This run uses the ASAP7 PDK with modified .lib files. The gates' delay, capacitance and power values were changed, so the results differ from those of the original ASAP7. The other PDK files (.lef, .gds, wire RC) are unchanged.

## src/rtl/peripheral_bus_arbiter.sv

```systemverilog
// Two-master round-robin arbiter for the shared peripheral bus; grant is locked per transaction.
// Optional forced release on a stuck peripheral: define PERIPHERAL_BUS_ARBITER_TIMEOUT_EN.
module peripheral_bus_arbiter #(
    parameter int ADDRESS_WIDTH  = 24,
    parameter int DATA_WIDTH     = 32,
    parameter int TIMEOUT_CYCLES = 255
) (
    input  logic                     wb_clk_i,
    input  logic                     wb_rst_n_i,

    input  logic                     masterA_we,
    input  logic                     masterA_oe,
    output logic                     masterA_busy,
    input  logic [ADDRESS_WIDTH-1:0] masterA_address,
    input  logic [3:0]               masterA_byteSelect,
    input  logic [DATA_WIDTH-1:0]    masterA_dataWrite,
    output logic [DATA_WIDTH-1:0]    masterA_dataRead,

    input  logic                     masterB_we,
    input  logic                     masterB_oe,
    output logic                     masterB_busy,
    input  logic [ADDRESS_WIDTH-1:0] masterB_address,
    input  logic [3:0]               masterB_byteSelect,
    input  logic [DATA_WIDTH-1:0]    masterB_dataWrite,
    output logic [DATA_WIDTH-1:0]    masterB_dataRead,

    output logic                     peripheralBus_we,
    output logic                     peripheralBus_oe,
    input  logic                     peripheralBus_busy,
    output logic [ADDRESS_WIDTH-1:0] peripheralBus_address,
    output logic [3:0]               peripheralBus_byteSelect,
    output logic [DATA_WIDTH-1:0]    peripheralBus_dataWrite,
    input  logic [DATA_WIDTH-1:0]    peripheralBus_dataRead,

    output logic [1:0]               grant,
    output logic                     timeout_o
);

    typedef enum logic [1:0] {
        IDLE    = 2'b00,
        GRANT_A = 2'b01,
        GRANT_B = 2'b10
    } state_t;

    state_t state_q, state_d;
    logic   lastGrantB_q, lastGrantB_d;
    logic   reqA, reqB;
    logic   timeout_w;

    assign reqA = masterA_we | masterA_oe;
    assign reqB = masterB_we | masterB_oe;

`ifdef PERIPHERAL_BUS_ARBITER_TIMEOUT_EN
    localparam int CNT_RAW = $clog2(TIMEOUT_CYCLES + 1);
    localparam int CNT_W   = (CNT_RAW < 8) ? 8 : ((CNT_RAW > 16) ? 16 : CNT_RAW);

    logic [CNT_W-1:0] cnt_q, cnt_d;

    assign timeout_w = (state_q != IDLE) && (cnt_q == CNT_W'(TIMEOUT_CYCLES));

    // Entry covers both IDLE->GRANT and direct handover between masters.
    always_comb begin
        cnt_d = '0;
        if ((state_q != IDLE) && (state_d == state_q) && peripheralBus_busy) begin
            cnt_d = cnt_q + 1'b1;
        end
    end

    always_ff @(posedge wb_clk_i or negedge wb_rst_n_i) begin
        if (!wb_rst_n_i) begin
            cnt_q <= '0;
        end else begin
            cnt_q <= cnt_d;
        end
    end
`else
    if (TIMEOUT_CYCLES < 1) begin : g_param_check
        $error("TIMEOUT_CYCLES must be at least 1");
    end

    assign timeout_w = 1'b0;
`endif

    assign timeout_o = timeout_w;

    always_comb begin
        state_d      = state_q;
        lastGrantB_d = lastGrantB_q;
        unique case (state_q)
            IDLE: begin
                if (reqA && reqB) begin
                    state_d = lastGrantB_q ? GRANT_A : GRANT_B;
                end else if (reqA) begin
                    state_d = GRANT_A;
                end else if (reqB) begin
                    state_d = GRANT_B;
                end
            end
            GRANT_A: begin
                if (!reqA) begin
                    state_d = reqB ? GRANT_B : IDLE;
                end
            end
            GRANT_B: begin
                if (!reqB) begin
                    state_d = reqA ? GRANT_A : IDLE;
                end
            end
            default: state_d = IDLE;
        endcase

        if (timeout_w) begin
            state_d = IDLE;
        end

        if (state_d == GRANT_A) begin
            lastGrantB_d = 1'b0;
        end else if (state_d == GRANT_B) begin
            lastGrantB_d = 1'b1;
        end
    end

    always_ff @(posedge wb_clk_i or negedge wb_rst_n_i) begin
        if (!wb_rst_n_i) begin
            state_q      <= IDLE;
            lastGrantB_q <= 1'b1;
        end else begin
            state_q      <= state_d;
            lastGrantB_q <= lastGrantB_d;
        end
    end

    assign grant = {state_q == GRANT_B, state_q == GRANT_A};

    always_comb begin
        peripheralBus_we         = 1'b0;
        peripheralBus_oe         = 1'b0;
        peripheralBus_address    = '0;
        peripheralBus_byteSelect = '0;
        peripheralBus_dataWrite  = '0;
        masterA_dataRead         = '0;
        masterB_dataRead         = '0;
        masterA_busy             = reqA;
        masterB_busy             = reqB;

        unique case (state_q)
            GRANT_A: begin
                peripheralBus_we         = masterA_we;
                peripheralBus_oe         = masterA_oe;
                peripheralBus_address    = masterA_address;
                peripheralBus_byteSelect = masterA_byteSelect;
                peripheralBus_dataWrite  = masterA_dataWrite;
                masterA_busy             = peripheralBus_busy & ~timeout_w;
                if (timeout_w) begin
                    masterA_dataRead = '1;
                end else if (masterA_oe) begin
                    masterA_dataRead = peripheralBus_dataRead;
                end
            end
            GRANT_B: begin
                peripheralBus_we         = masterB_we;
                peripheralBus_oe         = masterB_oe;
                peripheralBus_address    = masterB_address;
                peripheralBus_byteSelect = masterB_byteSelect;
                peripheralBus_dataWrite  = masterB_dataWrite;
                masterB_busy             = peripheralBus_busy & ~timeout_w;
                if (timeout_w) begin
                    masterB_dataRead = '1;
                end else if (masterB_oe) begin
                    masterB_dataRead = peripheralBus_dataRead;
                end
            end
            default: ;
        endcase
    end

endmodule

```

## config.mk

```make
export PLATFORM = asap7
export DESIGN_NAME = peripheral_bus_arbiter
export DESIGN_NICKNAME = d
export VERILOG_FILES = /design/src/rtl/peripheral_bus_arbiter.sv
export SDC_FILE = /design/constraint.sdc
export NUM_CORES = 1
export LEC_CHECK = 0
export BUFFER_PORTS_ARGS = -buffer_cell BUFx2_ASAP7_75t_R
export CELL_PAD_IN_SITES_DETAIL_PLACEMENT = 0
export CELL_PAD_IN_SITES_GLOBAL_PLACEMENT = 1
export CORE_ASPECT_RATIO = 0.6
export CORE_MARGIN = 1.5
export CORE_UTILIZATION = 18
export CORNER = TC
export CTS_BUF_LIST = BUFx8_ASAP7_75t_R
export DETAILED_ROUTE_END_ITERATION = 8
export GPL_TIMING_DRIVEN = 0
export PLACE_DENSITY_LB_ADDON = 0.1
export SETUP_SLACK_MARGIN = 30.0
export SLEW_MARGIN = 0
export SYNTH_ARGS = -nofsm -noshare
export SYNTH_HDL_FRONTEND = slang
export SYNTH_SLANG_ARGS = --single-unit
export TC_NLDM_LIB_FILES = /design/modified/asap7sc7p5t_AO_RVT_TT_nldm_211120.lib /design/modified/asap7sc7p5t_INVBUF_RVT_TT_nldm_220122.lib /design/modified/asap7sc7p5t_OA_RVT_TT_nldm_211120.lib /design/modified/asap7sc7p5t_SIMPLE_RVT_TT_nldm_211120.lib /design/modified/asap7sc7p5t_SEQ_RVT_TT_nldm_220123.lib
```

## constraint.sdc

```tcl
# times in ps, capacitances in fF
create_clock -name wb_clk_i -period 361 [get_ports wb_clk_i]
set_input_delay 72.2 -clock wb_clk_i [delete_from_list [all_inputs] [get_ports wb_clk_i]]
set_output_delay 72.2 -clock wb_clk_i [all_outputs]
set_load 10 [all_outputs]
```

## asap7_excerpts/config.mk

```make
# Some lines of asap7/config.mk
# The design's config.mk overrides what is set with ?=.
export DONT_USE_CELLS          = *x1p*_ASAP7* *xp*_ASAP7*
export DONT_USE_CELLS          += SDF* ICG*
export IO_PLACER_H             ?= M4
export IO_PLACER_V             ?= M5
export PLACE_DENSITY ?= 0.60
export MIN_ROUTING_LAYER       ?= M2
export MIN_CLK_ROUTING_LAYER   ?= M4
export MAX_ROUTING_LAYER       ?= M7
```

## asap7_excerpts/tech.lef

```lef
# Some lines of asap7/lef/asap7_tech_1x_201209.lef
LAYER M2
  TYPE ROUTING ;
  DIRECTION HORIZONTAL ;
  WIDTH 0.018 ;
  PITCH 0.045 0.036 ;
END M2
LAYER M3
  TYPE ROUTING ;
  DIRECTION VERTICAL ;
  PITCH 0.036 ;
  WIDTH 0.018 ;
END M3
LAYER M4
  TYPE ROUTING ;
  DIRECTION HORIZONTAL ;
  PITCH 0.048 ;
  WIDTH 0.024 ;
END M4
LAYER M5
  TYPE ROUTING ;
  DIRECTION VERTICAL ;
  PITCH 0.048 ;
  WIDTH 0.024 ;
END M5
LAYER M6
  TYPE ROUTING ;
  DIRECTION HORIZONTAL ;
  PITCH 0.064 ;
  WIDTH 0.032 ;
END M6
LAYER M7
  TYPE ROUTING ;
  DIRECTION VERTICAL ;
  PITCH 0.064 ;
  WIDTH 0.032 ;
  TYPE ROUTING ;
  DIRECTION VERTICAL ;
END M7
# Some lines of asap7/lef/asap7sc7p5t_28_R_1x_220121a.lef
SITE asap7sc7p5t
  CLASS CORE ;
  SIZE 0.054 BY 0.270 ;
END asap7sc7p5t
```

## asap7_excerpts/setRC.tcl

```tcl
# Some lines of asap7/setRC.tcl
# kohm/um and fF/um, for estimates until the routed wires are extracted.
set_layer_rc -layer M2 -resistance 4.62311E-02 -capacitance 1.84542E-01
set_layer_rc -layer M3 -resistance 3.63251E-02 -capacitance 1.53955E-01
set_layer_rc -layer M4 -resistance 2.03083E-02 -capacitance 1.89434E-01
set_layer_rc -layer M5 -resistance 1.93005E-02 -capacitance 1.71593E-01
set_layer_rc -layer M6 -resistance 1.18619E-02 -capacitance 1.76146E-01
set_layer_rc -layer M7 -resistance 1.25311E-02 -capacitance 1.47030E-01
set_wire_rc -signal -resistance 3.23151E-02 -capacitance 1.73323E-01
set_wire_rc -clock -resistance 5.13971E-02 -capacitance 1.44549E-01
```

## asap7_excerpts/modified/cells.lib

```liberty
/* modified .lib (not the original values) */
/* Excerpt of the modified library that the flow read. Cells: for some kinds of gate, the type with
   the most instances after synthesis of the first run. It also covers part of the worst setup path
   after synthesis of the first run. Delay tables are given for some arcs of that path, cut to the
   rows and columns near its slews and loads. The other tables are samples, cut to their first index
   points. Units and nominal conditions, the same in each file, are given once. Everything else is
   left out. */
/* /design/modified/asap7sc7p5t_AO_RVT_TT_nldm_211120.lib (modified) */
library (asap7sc7p5t_AO_RVT_TT_nldm_211120) {
  delay_model : table_lookup;
  capacitive_load_unit (1,ff);
  leakage_power_unit : "1pW";
  time_unit : "1ps";
  voltage_unit : "1V";
  input_threshold_pct_fall : 50;
  input_threshold_pct_rise : 50;
  nom_voltage : 0.7;
  output_threshold_pct_fall : 50;
  output_threshold_pct_rise : 50;
  slew_lower_threshold_pct_fall : 10;
  slew_lower_threshold_pct_rise : 10;
  slew_upper_threshold_pct_fall : 90;
  slew_upper_threshold_pct_rise : 90;
  lu_table_template (delay_template_7x7_x1) {
    variable_1 : input_net_transition;
    variable_2 : total_output_net_capacitance;
  }
  power_lut_template (power_template_7x7_x1) {
    variable_1 : input_transition_time;
    variable_2 : total_output_net_capacitance;
  }
  cell (AO22x2_ASAP7_75t_R) {
    area : 0.1458;
    leakage_power () {
      value : 140.562;
    }
    pin (Y) {
      direction : output;
      function : "(A1 * A2) + (B1 * B2)";
      timing () {
        related_pin : "A1";
        timing_sense : positive_unate;
        timing_type : combinational;
        cell_rise (delay_template_7x7_x1) {
          index_1 ("5, 10, 20");
          index_2 ("1.44, 2.88, 5.76");
          values ( \
            "18.8734, 22.1231, 27.6729", \
            "19.8855, 23.1323, 28.6816", \
            "21.8982, 25.1402, 30.6896" \
          );
        }
      }
      internal_power () {
        related_pin : "B2";
        when : "(!A1 * !A2 * B1)";
        rise_power (power_template_7x7_x1) {
          index_1 ("5, 10, 20");
          index_2 ("1.44, 2.88, 5.76");
          values ( \
            "0.254901, 0.267358, 0.279913", \
            "0.248957, 0.26057, 0.273247", \
            "0.235192, 0.24654, 0.257929" \
          );
        }
      }
    }
    pin (A1) {
      direction : input;
      capacitance : 0.479582;
    }
    pin (A2) {
      direction : input;
      capacitance : 0.525157;
    }
    pin (B1) {
      direction : input;
      capacitance : 0.513342;
    }
    pin (B2) {
      direction : input;
      capacitance : 0.549798;
    }
  }
}
/* /design/modified/asap7sc7p5t_INVBUF_RVT_TT_nldm_220122.lib (modified) */
library (asap7sc7p5t_INVBUF_RVT_TT_nldm_211120) {
  lu_table_template (delay_template_7x7_x1) {
    variable_1 : input_net_transition;
    variable_2 : total_output_net_capacitance;
  }
  power_lut_template (power_template_7x7_x1) {
    variable_1 : input_transition_time;
    variable_2 : total_output_net_capacitance;
  }
  cell (BUFx6f_ASAP7_75t_R) {
    area : 0.1458;
    leakage_power () {
      value : 466.57;
    }
    pin (Y) {
      direction : output;
      function : "A";
      internal_power () {
        related_pin : "A";
        rise_power (power_template_7x7_x1) {
          index_1 ("5, 10");
          index_2 ("2.88, 5.76");
          values ( \
            "0.660949, 0.690889", \
            "0.647343, 0.675132" \
          );
        }
      }
    }
    pin (A) {
      direction : input;
      capacitance : 1.34721;
    }
  }
  cell (BUFx8_ASAP7_75t_R) {
    area : 0.17496;
    pin (Y) {
      direction : output;
      function : "A";
      timing () {
        related_pin : "A";
        timing_sense : positive_unate;
        timing_type : combinational;
        cell_rise (delay_template_7x7_x1) {
          index_1 ("20, 40");
          index_2 ("5.76, 11.52");
          values ( \
            "29.954, 34.0985", \
            "36.9981, 41.0659" \
          );
        }
      }
    }
    pin (A) {
      direction : input;
      capacitance : 0.95429;
    }
  }
  cell (INVx1_ASAP7_75t_R) {
    area : 0.04374;
    leakage_power () {
      value : 49.624;
    }
    pin (Y) {
      direction : output;
      function : "!A";
    }
    pin (A) {
      direction : input;
      capacitance : 0.663323;
    }
  }
  cell (INVx3_ASAP7_75t_R) {
    area : 0.0729;
    pin (Y) {
      direction : output;
      function : "!A";
      timing () {
        related_pin : "A";
        timing_sense : negative_unate;
        timing_type : combinational;
        cell_rise (delay_template_7x7_x1) {
          index_1 ("40, 80");
          index_2 ("2.88, 5.76");
          values ( \
            "16.2284, 22.0442", \
            "21.942, 29.9344" \
          );
        }
      }
    }
    pin (A) {
      direction : input;
      capacitance : 1.89054;
    }
  }
}
/* /design/modified/asap7sc7p5t_OA_RVT_TT_nldm_211120.lib (modified) */
library (asap7sc7p5t_OA_RVT_TT_nldm_211120) {
  lu_table_template (delay_template_7x7_x1) {
    variable_1 : input_net_transition;
    variable_2 : total_output_net_capacitance;
  }
  cell (OA21x2_ASAP7_75t_R) {
    area : 0.10206;
    leakage_power () {
      value : 97.8021;
    }
    pin (Y) {
      direction : output;
      function : "(A1 * B) + (A2 * B)";
      timing () {
        related_pin : "A1";
        timing_sense : positive_unate;
        timing_type : combinational;
        cell_rise (delay_template_7x7_x1) {
          index_1 ("5, 10");
          index_2 ("1.44, 2.88");
          values ( \
            "21.6659, 25.4541", \
            "23.2281, 27.0137" \
          );
        }
      }
    }
    pin (A1) {
      direction : input;
      capacitance : 0.549137;
    }
    pin (A2) {
      direction : input;
      capacitance : 0.579042;
    }
    pin (B) {
      direction : input;
      capacitance : 0.566927;
    }
  }
}
/* /design/modified/asap7sc7p5t_SIMPLE_RVT_TT_nldm_211120.lib (modified) */
library (asap7sc7p5t_SIMPLE_RVT_TT_nldm_211120) {
  lu_table_template (delay_template_7x7_x1) {
    variable_1 : input_net_transition;
    variable_2 : total_output_net_capacitance;
  }
  power_lut_template (power_template_7x7_x1) {
    variable_1 : input_transition_time;
    variable_2 : total_output_net_capacitance;
  }
  cell (AND3x1_ASAP7_75t_R) {
    area : 0.08748;
    leakage_power () {
      value : 89.6764;
    }
    pin (Y) {
      direction : output;
      function : "(A * B * C)";
      timing () {
        related_pin : "C";
        timing_sense : positive_unate;
        timing_type : combinational;
        cell_rise (delay_template_7x7_x1) {
          index_1 ("10, 20, 40");
          index_2 ("2.88, 5.76, 11.52");
          values ( \
            "37.9366, 50.9323, 76.0878", \
            "39.8352, 52.824, 77.9734", \
            "43.2345, 56.2861, 81.4637" \
          );
        }
      }
      internal_power () {
        related_pin : "C";
        rise_power (power_template_7x7_x1) {
          index_1 ("5, 10");
          index_2 ("0.72, 1.44, 2.88");
          values ( \
            "0.149032, 0.155533, 0.162521", \
            "0.144131, 0.150335, 0.157364" \
          );
        }
      }
    }
    pin (A) {
      direction : input;
      capacitance : 0.819759;
    }
    pin (B) {
      direction : input;
      capacitance : 0.768691;
    }
    pin (C) {
      direction : input;
      capacitance : 0.767683;
    }
  }
  cell (NOR2x1_ASAP7_75t_R) {
    area : 0.08748;
    leakage_power () {
      value : 59.0852;
    }
    pin (Y) {
      direction : output;
      function : "(!A * !B)";
      timing () {
        related_pin : "A";
        timing_sense : negative_unate;
        timing_type : combinational;
        cell_rise (delay_template_7x7_x1) {
          index_1 ("5, 10");
          index_2 ("0.72, 1.44");
          values ( \
            "11.1104, 14.469", \
            "12.9104, 16.2955" \
          );
        }
      }
    }
    pin (A) {
      direction : input;
      capacitance : 1.15156;
    }
    pin (B) {
      direction : input;
      capacitance : 1.16976;
    }
  }
  cell (OR3x1_ASAP7_75t_R) {
    area : 0.08748;
    leakage_power () {
      value : 56.3083;
    }
    pin (Y) {
      direction : output;
      function : "(A) + (B) + (C)";
      timing () {
        related_pin : "A";
        timing_sense : positive_unate;
        timing_type : combinational;
        cell_rise (delay_template_7x7_x1) {
          index_1 ("5, 10, 20");
          index_2 ("0.72, 1.44");
          values ( \
            "20.2231, 24.8748", \
            "22.7702, 27.413", \
            "27.1402, 31.7943" \
          );
        }
      }
    }
    pin (A) {
      direction : input;
      capacitance : 0.816282;
    }
    pin (B) {
      direction : input;
      capacitance : 0.763226;
    }
    pin (C) {
      direction : input;
      capacitance : 0.76362;
    }
  }
  cell (TIEHIx1_ASAP7_75t_R) {
    area : 0.04374;
    leakage_power () {
      value : 0.640088;
    }
    pin (H) {
      direction : output;
      function : "1";
    }
  }
}
/* /design/modified/asap7sc7p5t_SEQ_RVT_TT_nldm_220123.lib (modified) */
library (asap7sc7p5t_SEQ_RVT_TT_nldm_220123) {
  lu_table_template (delay_template_7x7) {
    variable_1 : input_net_transition;
    variable_2 : total_output_net_capacitance;
  }
  cell (DFFASRHQNx1_ASAP7_75t_R) {
    area : 0.37908;
    leakage_power () {
      value : 216.416;
    }
    pin (QN) {
      direction : output;
      function : "IQN";
      timing () {
        related_pin : "CLK";
        timing_sense : non_unate;
        timing_type : rising_edge;
        cell_fall (delay_template_7x7) {
          index_1 ("5, 10");
          index_2 ("2.88, 5.76");
          values ( \
            "98.8077, 118.549", \
            "101.35, 121.091" \
          );
        }
      }
    }
    pin (CLK) {
      direction : input;
      capacitance : 0.601769;
    }
    pin (D) {
      direction : input;
      capacitance : 0.730183;
    }
    pin (RESETN) {
      direction : input;
      capacitance : 0.961727;
    }
    pin (SETN) {
      direction : input;
      capacitance : 1.40329;
    }
    ff (IQN,IQNN) {
      clear : "!SETN";
      clocked_on : "CLK";
      next_state : "!D";
      preset : "!RESETN";
    }
  }
}
```

(results with the modified .lib)
Yosys cells after proc, flatten, opt, wreduce, memory -nomap -nowiden. Cells that the tools add are included. W data, S select, Z words.

Bits in registers: 3. Input bits: 159. Output and inout port bits: 131.

Equality and inequality tests: 4. Multiplexer cells: 22. Bitwise operators: 2. Reduce and logical (&&, ||, !) cells: 3.

Operators with widths (count): $mux W32 (4); $pmux W32 S2 (1); $pmux W24 S2 (1); $mux W2 (7); $pmux W4 S2 (1); $pmux W2 S3 (1); $mux W1 (5); $eq A2 B1 Y1 const B (2); $eq A2 B2 Y1 const B (2); $pmux W1 S2 (2); $logic_not A2 Y1 (1); $or A1 B1 Y1 (2); $reduce_bool A2 Y1 (1); $logic_and A1 B1 Y1 (1).

Longest topological paths before layout. Gate-level depths: netlist of the first run.

Word-level depth: 8. Depth in mapped cells: 5. Gate-level depth less buffers: 4.

Least setup slack after synthesis of the first run. Ideal clock, no wire load.

Kind: register to output. Start: reg state_q[0]. End: out masterA_dataRead[24]. Arrival: 258.1 ps. Slack: 30.7 ps. Cell stages (with the launch flop): 5. Buffers on the path: 1. Cell sequence: DFFASRHQNx1 > INVx3 > AND2x4 > BUFx8 > AND3x1.

Word-level cells in the longest chain between the ends: 2.

Ends and longest elaborated chain: start: declaration (RTL line 45) `state_t state_q, state_d;`; start signal: assignment (RTL line 128) `state_q <= state_d;`; $eq A2 B1 Y1 (RTL line 146) `unique case (state_q)`; $mux W32 (RTL line 146); end: declaration (RTL line 17) `output logic [DATA_WIDTH-1:0] masterA_dataRead,`.

Every way passes these cells.

Final worst setup path of the first run.
Start: reg state_q[1]. End: out peripheralBus_address[10].

Word-level cells in the longest chain between the ends: 2.

Ends and longest elaborated chain: $eq A2 B2 Y1 or $eq A2 B1 Y1 (tied branches) (RTL line 146); $pmux W24 S2 * (RTL line 146); end: declaration (RTL line 30) `output logic [ADDRESS_WIDTH-1:0] peripheralBus_address,`.

Mark *: on every way between the ends. The rest lies on a longest branch, timed or not.

Use of the excerpt's cells after synthesis of the first run.
Instances and area: AND3x1 (count 64, area 5.599 µm²); AO22x2 (count 49, area 7.144 µm²); BUFx6f (count 13, area 1.895 µm²); INVx1 (count 5, area 0.219 µm²); OA21x2 (count 4, area 0.408 µm²); DFFASRHQNx1 (count 3, area 1.137 µm²); OR3x1 (count 3, area 0.262 µm²); INVx3 (count 2, area 0.146 µm²); BUFx8 (count 1, area 0.175 µm²); NOR2x1 (count 1, area 0.087 µm²); TIEHIx1 (count 1, area 0.044 µm²); other types (9) (count 36, area 4.243 µm²); total (count 182, area 21.360 µm²).

Worst setup path after synthesis of the first run, arc by arc. Ideal clock, no wire load.

Kind: register to output. Launch clock arrival: 0.0 ps.

Arc by arc: DFFASRHQNx1 (pins CLK -> QN, edge in and out rise -> fall, slew at the input 0.0 ps, load 3.80 fF, arc delay 102.5 ps); INVx3 (pins A -> Y, edge in and out fall -> rise, slew at the input 64.6 ps, load 2.89 fF, arc delay 19.8 ps); AND2x4 (pins A -> Y, edge in and out rise -> rise, slew at the input 22.7 ps, load 8.21 fF, arc delay 32.3 ps); BUFx8 (pins A -> Y, edge in and out rise -> rise, slew at the input 27.0 ps, load 6.51 fF, arc delay 32.9 ps); AND3x1 (pins C -> Y, edge in and out rise -> rise, slew at the input 15.9 ps, load 10.00 fF, arc delay 70.6 ps).

Arrival: 258.1 ps. Required time: 288.8 ps. Slack: 30.7 ps.

(results with the modified .lib)
==> reports/results.env, run 1 <==
RUN_STATUS='complete, but fails checks'
FAILED_CHECKS='negative setup slack'
FINAL_MAX_SLEW_VIOL_COUNT=0
CLOCK_POWER_SHARE_PCT=2.9
GRT.BUSIEST_LAYER='M2'
YOSYSSEQAREASHARE_PCT=5.32
M4_LENGTH_UM=216
ROW_COUNT=30
GRT_SETUP_UNREPAIRED='true'
GRT_USE_M3_PCT=13.9
FLOW.AREA_GROWTH_FROM_SYNTHESIS_PCT=159
FINAL_UTIL_PCT=48.6
WORST_VDD_IR_mV=5.34
LARGEST_NET_DEGREE_AT_THE_START_OF_GLOBAL_ROUTING=11
SLEW-LIMIT-HEADROOM_PCT=83.7
SW_FRAC_OF_TOTAL_PCT=48.9
FIRST_PASS_GRT_WIRE_LENGTH_UM=2010
SWITCHINGPOWER_mW=0.756
MAX_STAGE_DELAY_PS=79
SLOWEST_STAGE_CELL_ON_THE_CRITICAL_PATH='DFFASRHQNx1_ASAP7_75t_R'
PERIOD_MINUS_SLACK_PS=372
PATH_COMMON_CELL='BUFx12f_ASAP7_75t_R'
WORST_CLOCK_SKEW_PS=0.519
DETAILEDPLACEMENTHPWL_UM=1190
YS_FF_LATCH=3
REG2REG_TO='lastGrantB_q$_DFFE_PN1P_'
TOTAL_LEAKAGE_POWER_nW=78.4
COMBPWRFRAC_PCT=95.6
DIE_AREA_UM2=195
GRT_OVERFLOW_TOTAL=0
SETUP_VIOL_COUNT_FINAL=109
GRT_USE_M4_PCT=4.73
INTERNAL-POWER_mW=0.790
CLK-INSERTION-DELAY-LATE_PS=44
WORST_EP_ARRIVAL_TIME_PS=300
HTREE_NUM_LEVELS=1
R2R_START='state_q[1]$_DFF_PN0_'
LARGEST_CELLS_BY_AREA_AFTER_SYNTHESIS='AO22x2_ASAP7_75t_R, AND3x1_ASAP7_75t_R, BUFx6f_ASAP7_75t_R'
GRT_UTIL_M2_PCT=14.4
TIMING.FINAL.CRIT_SHARE_PCT=103
CTS_BUFFERS=3
POST_DRT_WL_PER_CELL_UM=2.60
DR.FIRST_ITER.DRC_COUNT=32
HOLD_VIOL_FINAL=0
CRITICAL_PATH_CLASS='flip-flop to primary output'
CELLS_AFTER_SYNTHESIS=182
CLKSINKCOUNT=3
NUMBER_OF_CELLS_ON_THE_WORST_REG_TO_REG_PATH=6
CRITICAL_PATH.MAX_FANOUT=10
FINALNETCOUNT=643
POST-ROUTE-WORST-SETUP-SLACK_PS=-11.2
YOSYSUNIQUECELLTYPES=20
DETAIL_ROUTE.DRC_VIOLATIONS=0
DETAIL-ROUTE-ANTENNA-NETS=0
ROUTED_WIRELENGTH_UM=1410
LAYOUT.CELLS.MOST_COMMON='BUFx2_ASAP7_75t_R'
SEQ_POWER_SHARE_PCT=1.5
PLACEABLECOREAREA_UM2=114
CP.REQUIRED_PS=289
DRIVE_ABOVE_1_SHARE_PCT=79.7
DIE-WIDTH_UM=17.1
FMAX_GHz=2.69
FRACTION_OF_POST_SYNTHESIS_CELL_AREA_IN_THE_TOP_CELL_TYPE_BY_AREA_PCT=33.4
GPL.FINAL_WEIGHTED_CONGESTION=0.549
RRSETUPSLACK_PS=122
YOSYSWARNINGCOUNT=1
SYNTHESIZED_AREA_PER_CELL_UM2=0.117
LAYOUT_COMMON_CELLS='BUFx2_ASAP7_75t_R, BUFx6f_ASAP7_75t_R, AND3x1_ASAP7_75t_R, AO22x2_ASAP7_75t_R, BUFx3_ASAP7_75t_R'
DIE_Y_UM=11.4
FIRST_GLOBAL_VIAS=3396
DETAILROUTE.VIA_COUNT=3497
CTS.HOLD.BUFFERS_ADDED=0
START_UTIL_PCT=18.8
WL_M2_UM=428
TIMING.CRITICAL_PATH.CELLS='BUFx3 -> INVx3 -> AND2x6 -> BUFx12f -> BUFx12f -> AO22x2 -> BUFx6f'
END_KIND='primary output'
CTS.REPORTEDPATHS.CLKPINSLEW_PS=10
CTS.ROOT.BUFFER_CELL='BUFx8_ASAP7_75t_R'
SYN-CELL-AREA_UM2=21.4
DETAIL_ROUTE.FIRST_PASS.ITERATIONS=3
VIASPERCELL=6.44
HOLD_CRIT_PATH_TYPE='primary input to async pin'
MAX-CLOCK-PATH-BUFFERS=2
NETLIST.TOP_CELL.BY_AREA='AO22x2_ASAP7_75t_R'
HOLD_WS_PS=8.59
IO_BUFFERS=286
TIGHTESTPINTRANSITION_PS=52.2
MAXCAP_VIOLATIONS=0
GRT_USE_TOTAL_PCT=8.06
DESIGN.PORTCOUNT=290
CP-START-KIND='flip-flop'
TRITONCTS='done'
ANTENNA-DIODE-COUNT=0
POWER-PER-CELL-AREA_nW_PER_UM2=28000
DR_WL_M3_UM=542
kinds of logic (layout without fill, tap and decap cells):
kind of cell	after synthesis	count (layout)	synth area share [%]
buffers and inverters	36	335	19.2
other	2	4	0.410
flip-flops	3	3	5.32
AO/OA/AOI/OAI	71	71	45.8
AND/OR/NAND/NOR	70	70	29.2
cell usage after synthesis (all sizes together):
cell       count
AO21           3
DFFASRHQN      3
AND3          64
AND2           2
BUF           29
INV            7
TIELO          1
OA21           4
TIEHI          1
NOR2           1
OR3            3
AO22          63
AOI21          1
worst max path at each step:
stage,start,end,slack (ps),depth (start not counted)
4_1_cts,state_q[0]$_DFF_PN0_,peripheralBus_address[10],-9,7
6_report,state_q[1]$_DFF_PN0_,peripheralBus_address[10],-11,7
3_3_place_gp,state_q[1]$_DFF_PN0_,peripheralBus_dataWrite[10],8,6
5_1_grt,state_q[1]$_DFF_PN0_,peripheralBus_address[10],-20,7
3_5_place_dp,state_q[1]$_DFF_PN0_,peripheralBus_dataWrite[10],8,6
2_1_floorplan,state_q[0]$_DFF_PN0_,masterA_dataRead[24],31,4
power groups by stage:
stage                     sequential [mW]  combinational, mW  clock (mW)
after global placement             0.0285               1.16           0
after detailed placement           0.0284               1.16           0
after global routing               0.0238               1.51      0.0453
final                              0.0235               1.48      0.0443
after CTS                          0.0235               1.47      0.0446
after floorplan                    0.0281              0.901           0
what timing repair did:
| action | 4_1_cts | 5_1_grt |
|---|---|---|
| cloned | 4 | 1 |
| pin swaps | 1 | 0 |
| resized for setup | 330 | 8 |
| setup buffers | 3 | 1 |
| endpoints found under the setup margin | 130 | 130 |
per-layer routing:
metal	vias to the layer above	part of all wire, %
M1	1306	-
M2	1637	30
M3	362	38
M4	192	15
M5	0	16
M6	0	0
M7	-	0
through the flow:
step | worst slack, ps | total power, mW | instance area (um^2) | std cells | setup TNS (ps)
2_1_floorplan | 30.7 | 0.929 | 21.4 | 184 | 0
3_3_place_gp | 8.45 | 1.19 | 44.0 | 530 | 0
3_5_place_dp | 7.72 | 1.19 | 44.0 | 530 | 0
4_1_cts | -9.12 | 1.53 | 54.8 | 541 | -590
5_1_grt | -20.3 | 1.58 | 55.2 | 543 | -1722
6_report | -11.2 | 1.55 | 55.2 | 543 | -662
worst max-delay path: cells and delay by family (launching register included):
kind | cells | cell delay, ps
AO/OA/AOI/OAI | 1 | 20
buffers and inverters | 5 | 113
flip-flops | 1 | 79
AND/OR/NAND/NOR | 1 | 34
cell type report:
class,count,area (um^2)
buffer,29,4.33
clock buffer,3,0.525
clock inverter,1,0.0437
fill,593,58.5
inverter,7,0.365
multi-input combinational,141,16.1
sequential,3,1.14
tap,60,1.75
tie,4,0.175
timing repair buffer,295,30.8
sequential cells by signal (all words and copies together), names as in the netlist:
signal / count
lastGrantB_q: 1
state_q: 2
(Power assumes the default switching activity.)
==> run 2, diff against run 1 <==
Settings changed: HOLD_SLACK_MARGIN set to 12.0.
(results with the modified .lib)
==> run 2 against run 1 <==
The flow still finishes with violations (negative setup slack). Sequential share of layout area is essentially flat. Total power is essentially flat. Global-route usage is essentially flat. Die area is the same. Critical endpoint unchanged. Largest cell class unchanged. Largest power group unchanged. Highest routed layer unchanged.
==> reports/results.env, run 2 (synthesis gave the netlist of run 1 again) <==
PLACEDCELLCOUNT=530  # unchanged
FINAL_UTIL_PCT=48.6  # +0.064 points
MAX-CLOCK-PATH-BUFFERS=2  # unchanged
END_KIND='primary output'
CP.BUFFERS_INVERTERS=5  # unchanged
CP.REQUIRED_PS=289  # about the same
SLOWEST_STAGE_CELL_ON_THE_CRITICAL_PATH='DFFASRHQNx1_ASAP7_75t_R'
NON_FILLER_INSTANCES=544  # +0.18%
GRT_USE_TOTAL_PCT=8.06  # about the same
FMAX_GHz=2.68  # about the same
HOLD_CRIT_PATH_TYPE='primary input to async pin'
START_UTIL_PCT=18.8  # unchanged
MAXCAP_VIOLATIONS=0  # unchanged
VIASPERCELL=6.40  # -0.61%
CLKSINKCOUNT=3  # unchanged
WORST_EP_ARRIVAL_TIME_PS=300  # about the same
ROW_COUNT=30  # unchanged
CTS.ROOT.BUFFER_CELL='BUFx8_ASAP7_75t_R'
ANTENNA-DIODE-COUNT=0  # unchanged
POST-ROUTE-WORST-SETUP-SLACK_PS=-11.5  # -0.327 ps
HOLD_VIOL_FINAL=0  # unchanged
TRITONCTS='done'
DIE-WIDTH_UM=17.1  # unchanged
WORST_VDD_IR_mV=5.34  # about the same
POST_DRT_WL_PER_CELL_UM=2.59  # -0.25%
FINAL_MAX_SLEW_VIOL_COUNT=0  # unchanged
CTS_BUFFERS=3  # unchanged
LAYOUT_COMMON_CELLS='BUFx2_ASAP7_75t_R, BUFx6f_ASAP7_75t_R, AND3x1_ASAP7_75t_R, AO22x2_ASAP7_75t_R, BUFx3_ASAP7_75t_R'
SETUP_VIOL_COUNT_FINAL=111  # +1.8%
PLACEABLECOREAREA_UM2=114  # unchanged
FILLERS=591  # -0.34%
FAILED_CHECKS='negative setup slack'
FIRST_GLOBAL_VIAS=3398  # +0.059%
MAX_STAGE_DELAY_PS=79  # about the same
LAYOUT.CELLS.MOST_COMMON='BUFx2_ASAP7_75t_R'
FLOW.AREA_GROWTH_FROM_SYNTHESIS_PCT=159
GRT_SETUP_UNREPAIRED='true'
RUN_STATUS='complete, but fails checks'
DIE_AREA_UM2=195  # unchanged
PLACEMENT.SETUP.WORST_SLACK_PS=7.72  # unchanged
LARGEST-REGISTER='state_q'
DETAIL-ROUTE-ANTENNA-NETS=0  # unchanged
ROUTED_WIRELENGTH_UM=1410  # about the same
TIGHTESTPINTRANSITION_PS=52.8  # +0.683 ps
CRITICAL_PATH.TOP_DELAY_FAMILY='buffers and inverters'
LARGEST_REGISTERS='state_q (2), lastGrantB_q (1)'
PATH_COMMON_CELL='BUFx12f_ASAP7_75t_R'
DETAILEDPLACEMENTHPWL_UM=1190  # unchanged
SLEW-LIMIT-HEADROOM_PCT=83.5  # -0.21 points
CP-START-KIND='flip-flop'
CRITICAL_PATH.MAX_FANOUT=10  # unchanged
HTREE_NUM_LEVELS=1  # unchanged
TOTAL_LEAKAGE_POWER_nW=78.5  # about the same
WORST_CLOCK_SKEW_PS=0.530  # +0.0111 ps
TIMING.FINAL.CRIT_SHARE_PCT=103  # about the same
LARGEST_REGISTER_FFS=2  # unchanged
GPL.FINAL_WEIGHTED_CONGESTION=0.549  # unchanged
FINALNETCOUNT=644  # +0.16%
DESIGN.PORTCOUNT=290  # unchanged
HOLD_WS_PS=25.2  # +16.6 ps
LARGEST_NET_DEGREE_AT_THE_START_OF_GLOBAL_ROUTING=11  # unchanged
GRT_OVERFLOW_TOTAL=0  # unchanged
CRITICAL_PATH_CLASS='flip-flop to primary output'
CTS.REPORTEDPATHS.CLKPINSLEW_PS=10  # about the same
DR.FIRST_ITER.DRC_COUNT=36  # +13%
POWER-PER-CELL-AREA_nW_PER_UM2=28000  # -0.11%
DETAIL_ROUTE.FIRST_PASS.ITERATIONS=4  # +1
DRIVE_ABOVE_1_SHARE_PCT=79.8  # about the same
PERIOD_MINUS_SLACK_PS=373  # +0.327 ps
IO_BUFFERS=286  # unchanged
CLK-INSERTION-DELAY-LATE_PS=44  # about the same
TIMING.CRITICAL_PATH.CELLS='BUFx3 -> INVx3 -> AND2x6 -> BUFx12f -> BUFx12f -> AO22x2 -> BUFx6f'
FIRST_PASS_GRT_WIRE_LENGTH_UM=2010  # about the same
DETAIL_ROUTE.DRC_VIOLATIONS=0  # unchanged
DIE_Y_UM=11.4  # unchanged
DETAILROUTE.VIA_COUNT=3482  # -0.43%
## run 2: cell count changes in the layout (fill, tap and decap cells not counted)
| cell | previous run | this run |
|---|---|---|
| BUFx2_ASAP7_75t_R | 167 | 168 |
## run 2: through the flow
step | cell area [um^2] | setup TNS (ps) | total power [mW]
detailed placement | 44.0 | 0 | 1.19
global placement | 44.0 | 0 | 1.19
finish | 55.3 | -706 | 1.55
CTS | 54.8 | -590 | 1.53
global route | 55.3 | -1722 | 1.58
floorplan | 21.4 | 0 | 0.929
## run 2: worst paths after layout
kind	from	end	slack, ps	depth (start not counted)
min in group wb_clk_i	masterB_we	state_q[1]$_DFF_PN0_	56	3
hold / removal	wb_rst_n_i	state_q[0]$_DFF_PN0_	25	2
hold reg to reg	lastGrantB_q$_DFFE_PN1P_	lastGrantB_q$_DFFE_PN1P_	93	2
setup / recovery	state_q[1]$_DFF_PN0_	peripheralBus_address[10]	-12	7
max in group asynchronous	wb_rst_n_i	lastGrantB_q$_DFFE_PN1P_	303	2
setup reg to reg	state_q[1]$_DFF_PN0_	lastGrantB_q$_DFFE_PN1P_	121	6
## run 2: layer usage
layer  part of all wire, %  track usage [%]  vias up  wire, um
M1                       -                -     1308         -
M2                      30             14.4     1622       427
M3                      38             13.9      360       539
M4                      15             4.73      192       218
M5                      16             7.14        0       225
M6                       0                0        0         0
M7                       0                0        -         0
## run 2: area by class of cell
type | instances | area [um^2] | area share, %
Clock buffer | 3 | 0.525 | 0.949
Clock inverter | 1 | 0.0437 | 0.0791
Multi-Input combinational cell | 141 | 16.1 | 29.1
Tie cell | 4 | 0.175 | 0.316
Sequential cell | 3 | 1.14 | 2.06
Buffer | 29 | 4.33 | 7.83
Timing Repair Buffer | 296 | 30.9 | 55.9
Inverter | 7 | 0.365 | 0.659
Tap cell | 60 | 1.75 | 3.16
## run 2: report_power, final
part	switching [mW]	internal, mW
registers	0.00145	0.0221
clock network	0.00704	0.0373
logic	0.748	0.731
total	0.756	0.790
## run 2: repair_timing
action / CTS / global route
gates cloned: 4 / 1
setup endpoints to repair: 130 / 130
setup buffers: 3 / 1
hold buffers: 1 / 0
endpoints found under the hold margin: 3 / 0
pin swaps: 1 / 0
resized for setup: 330 / 8
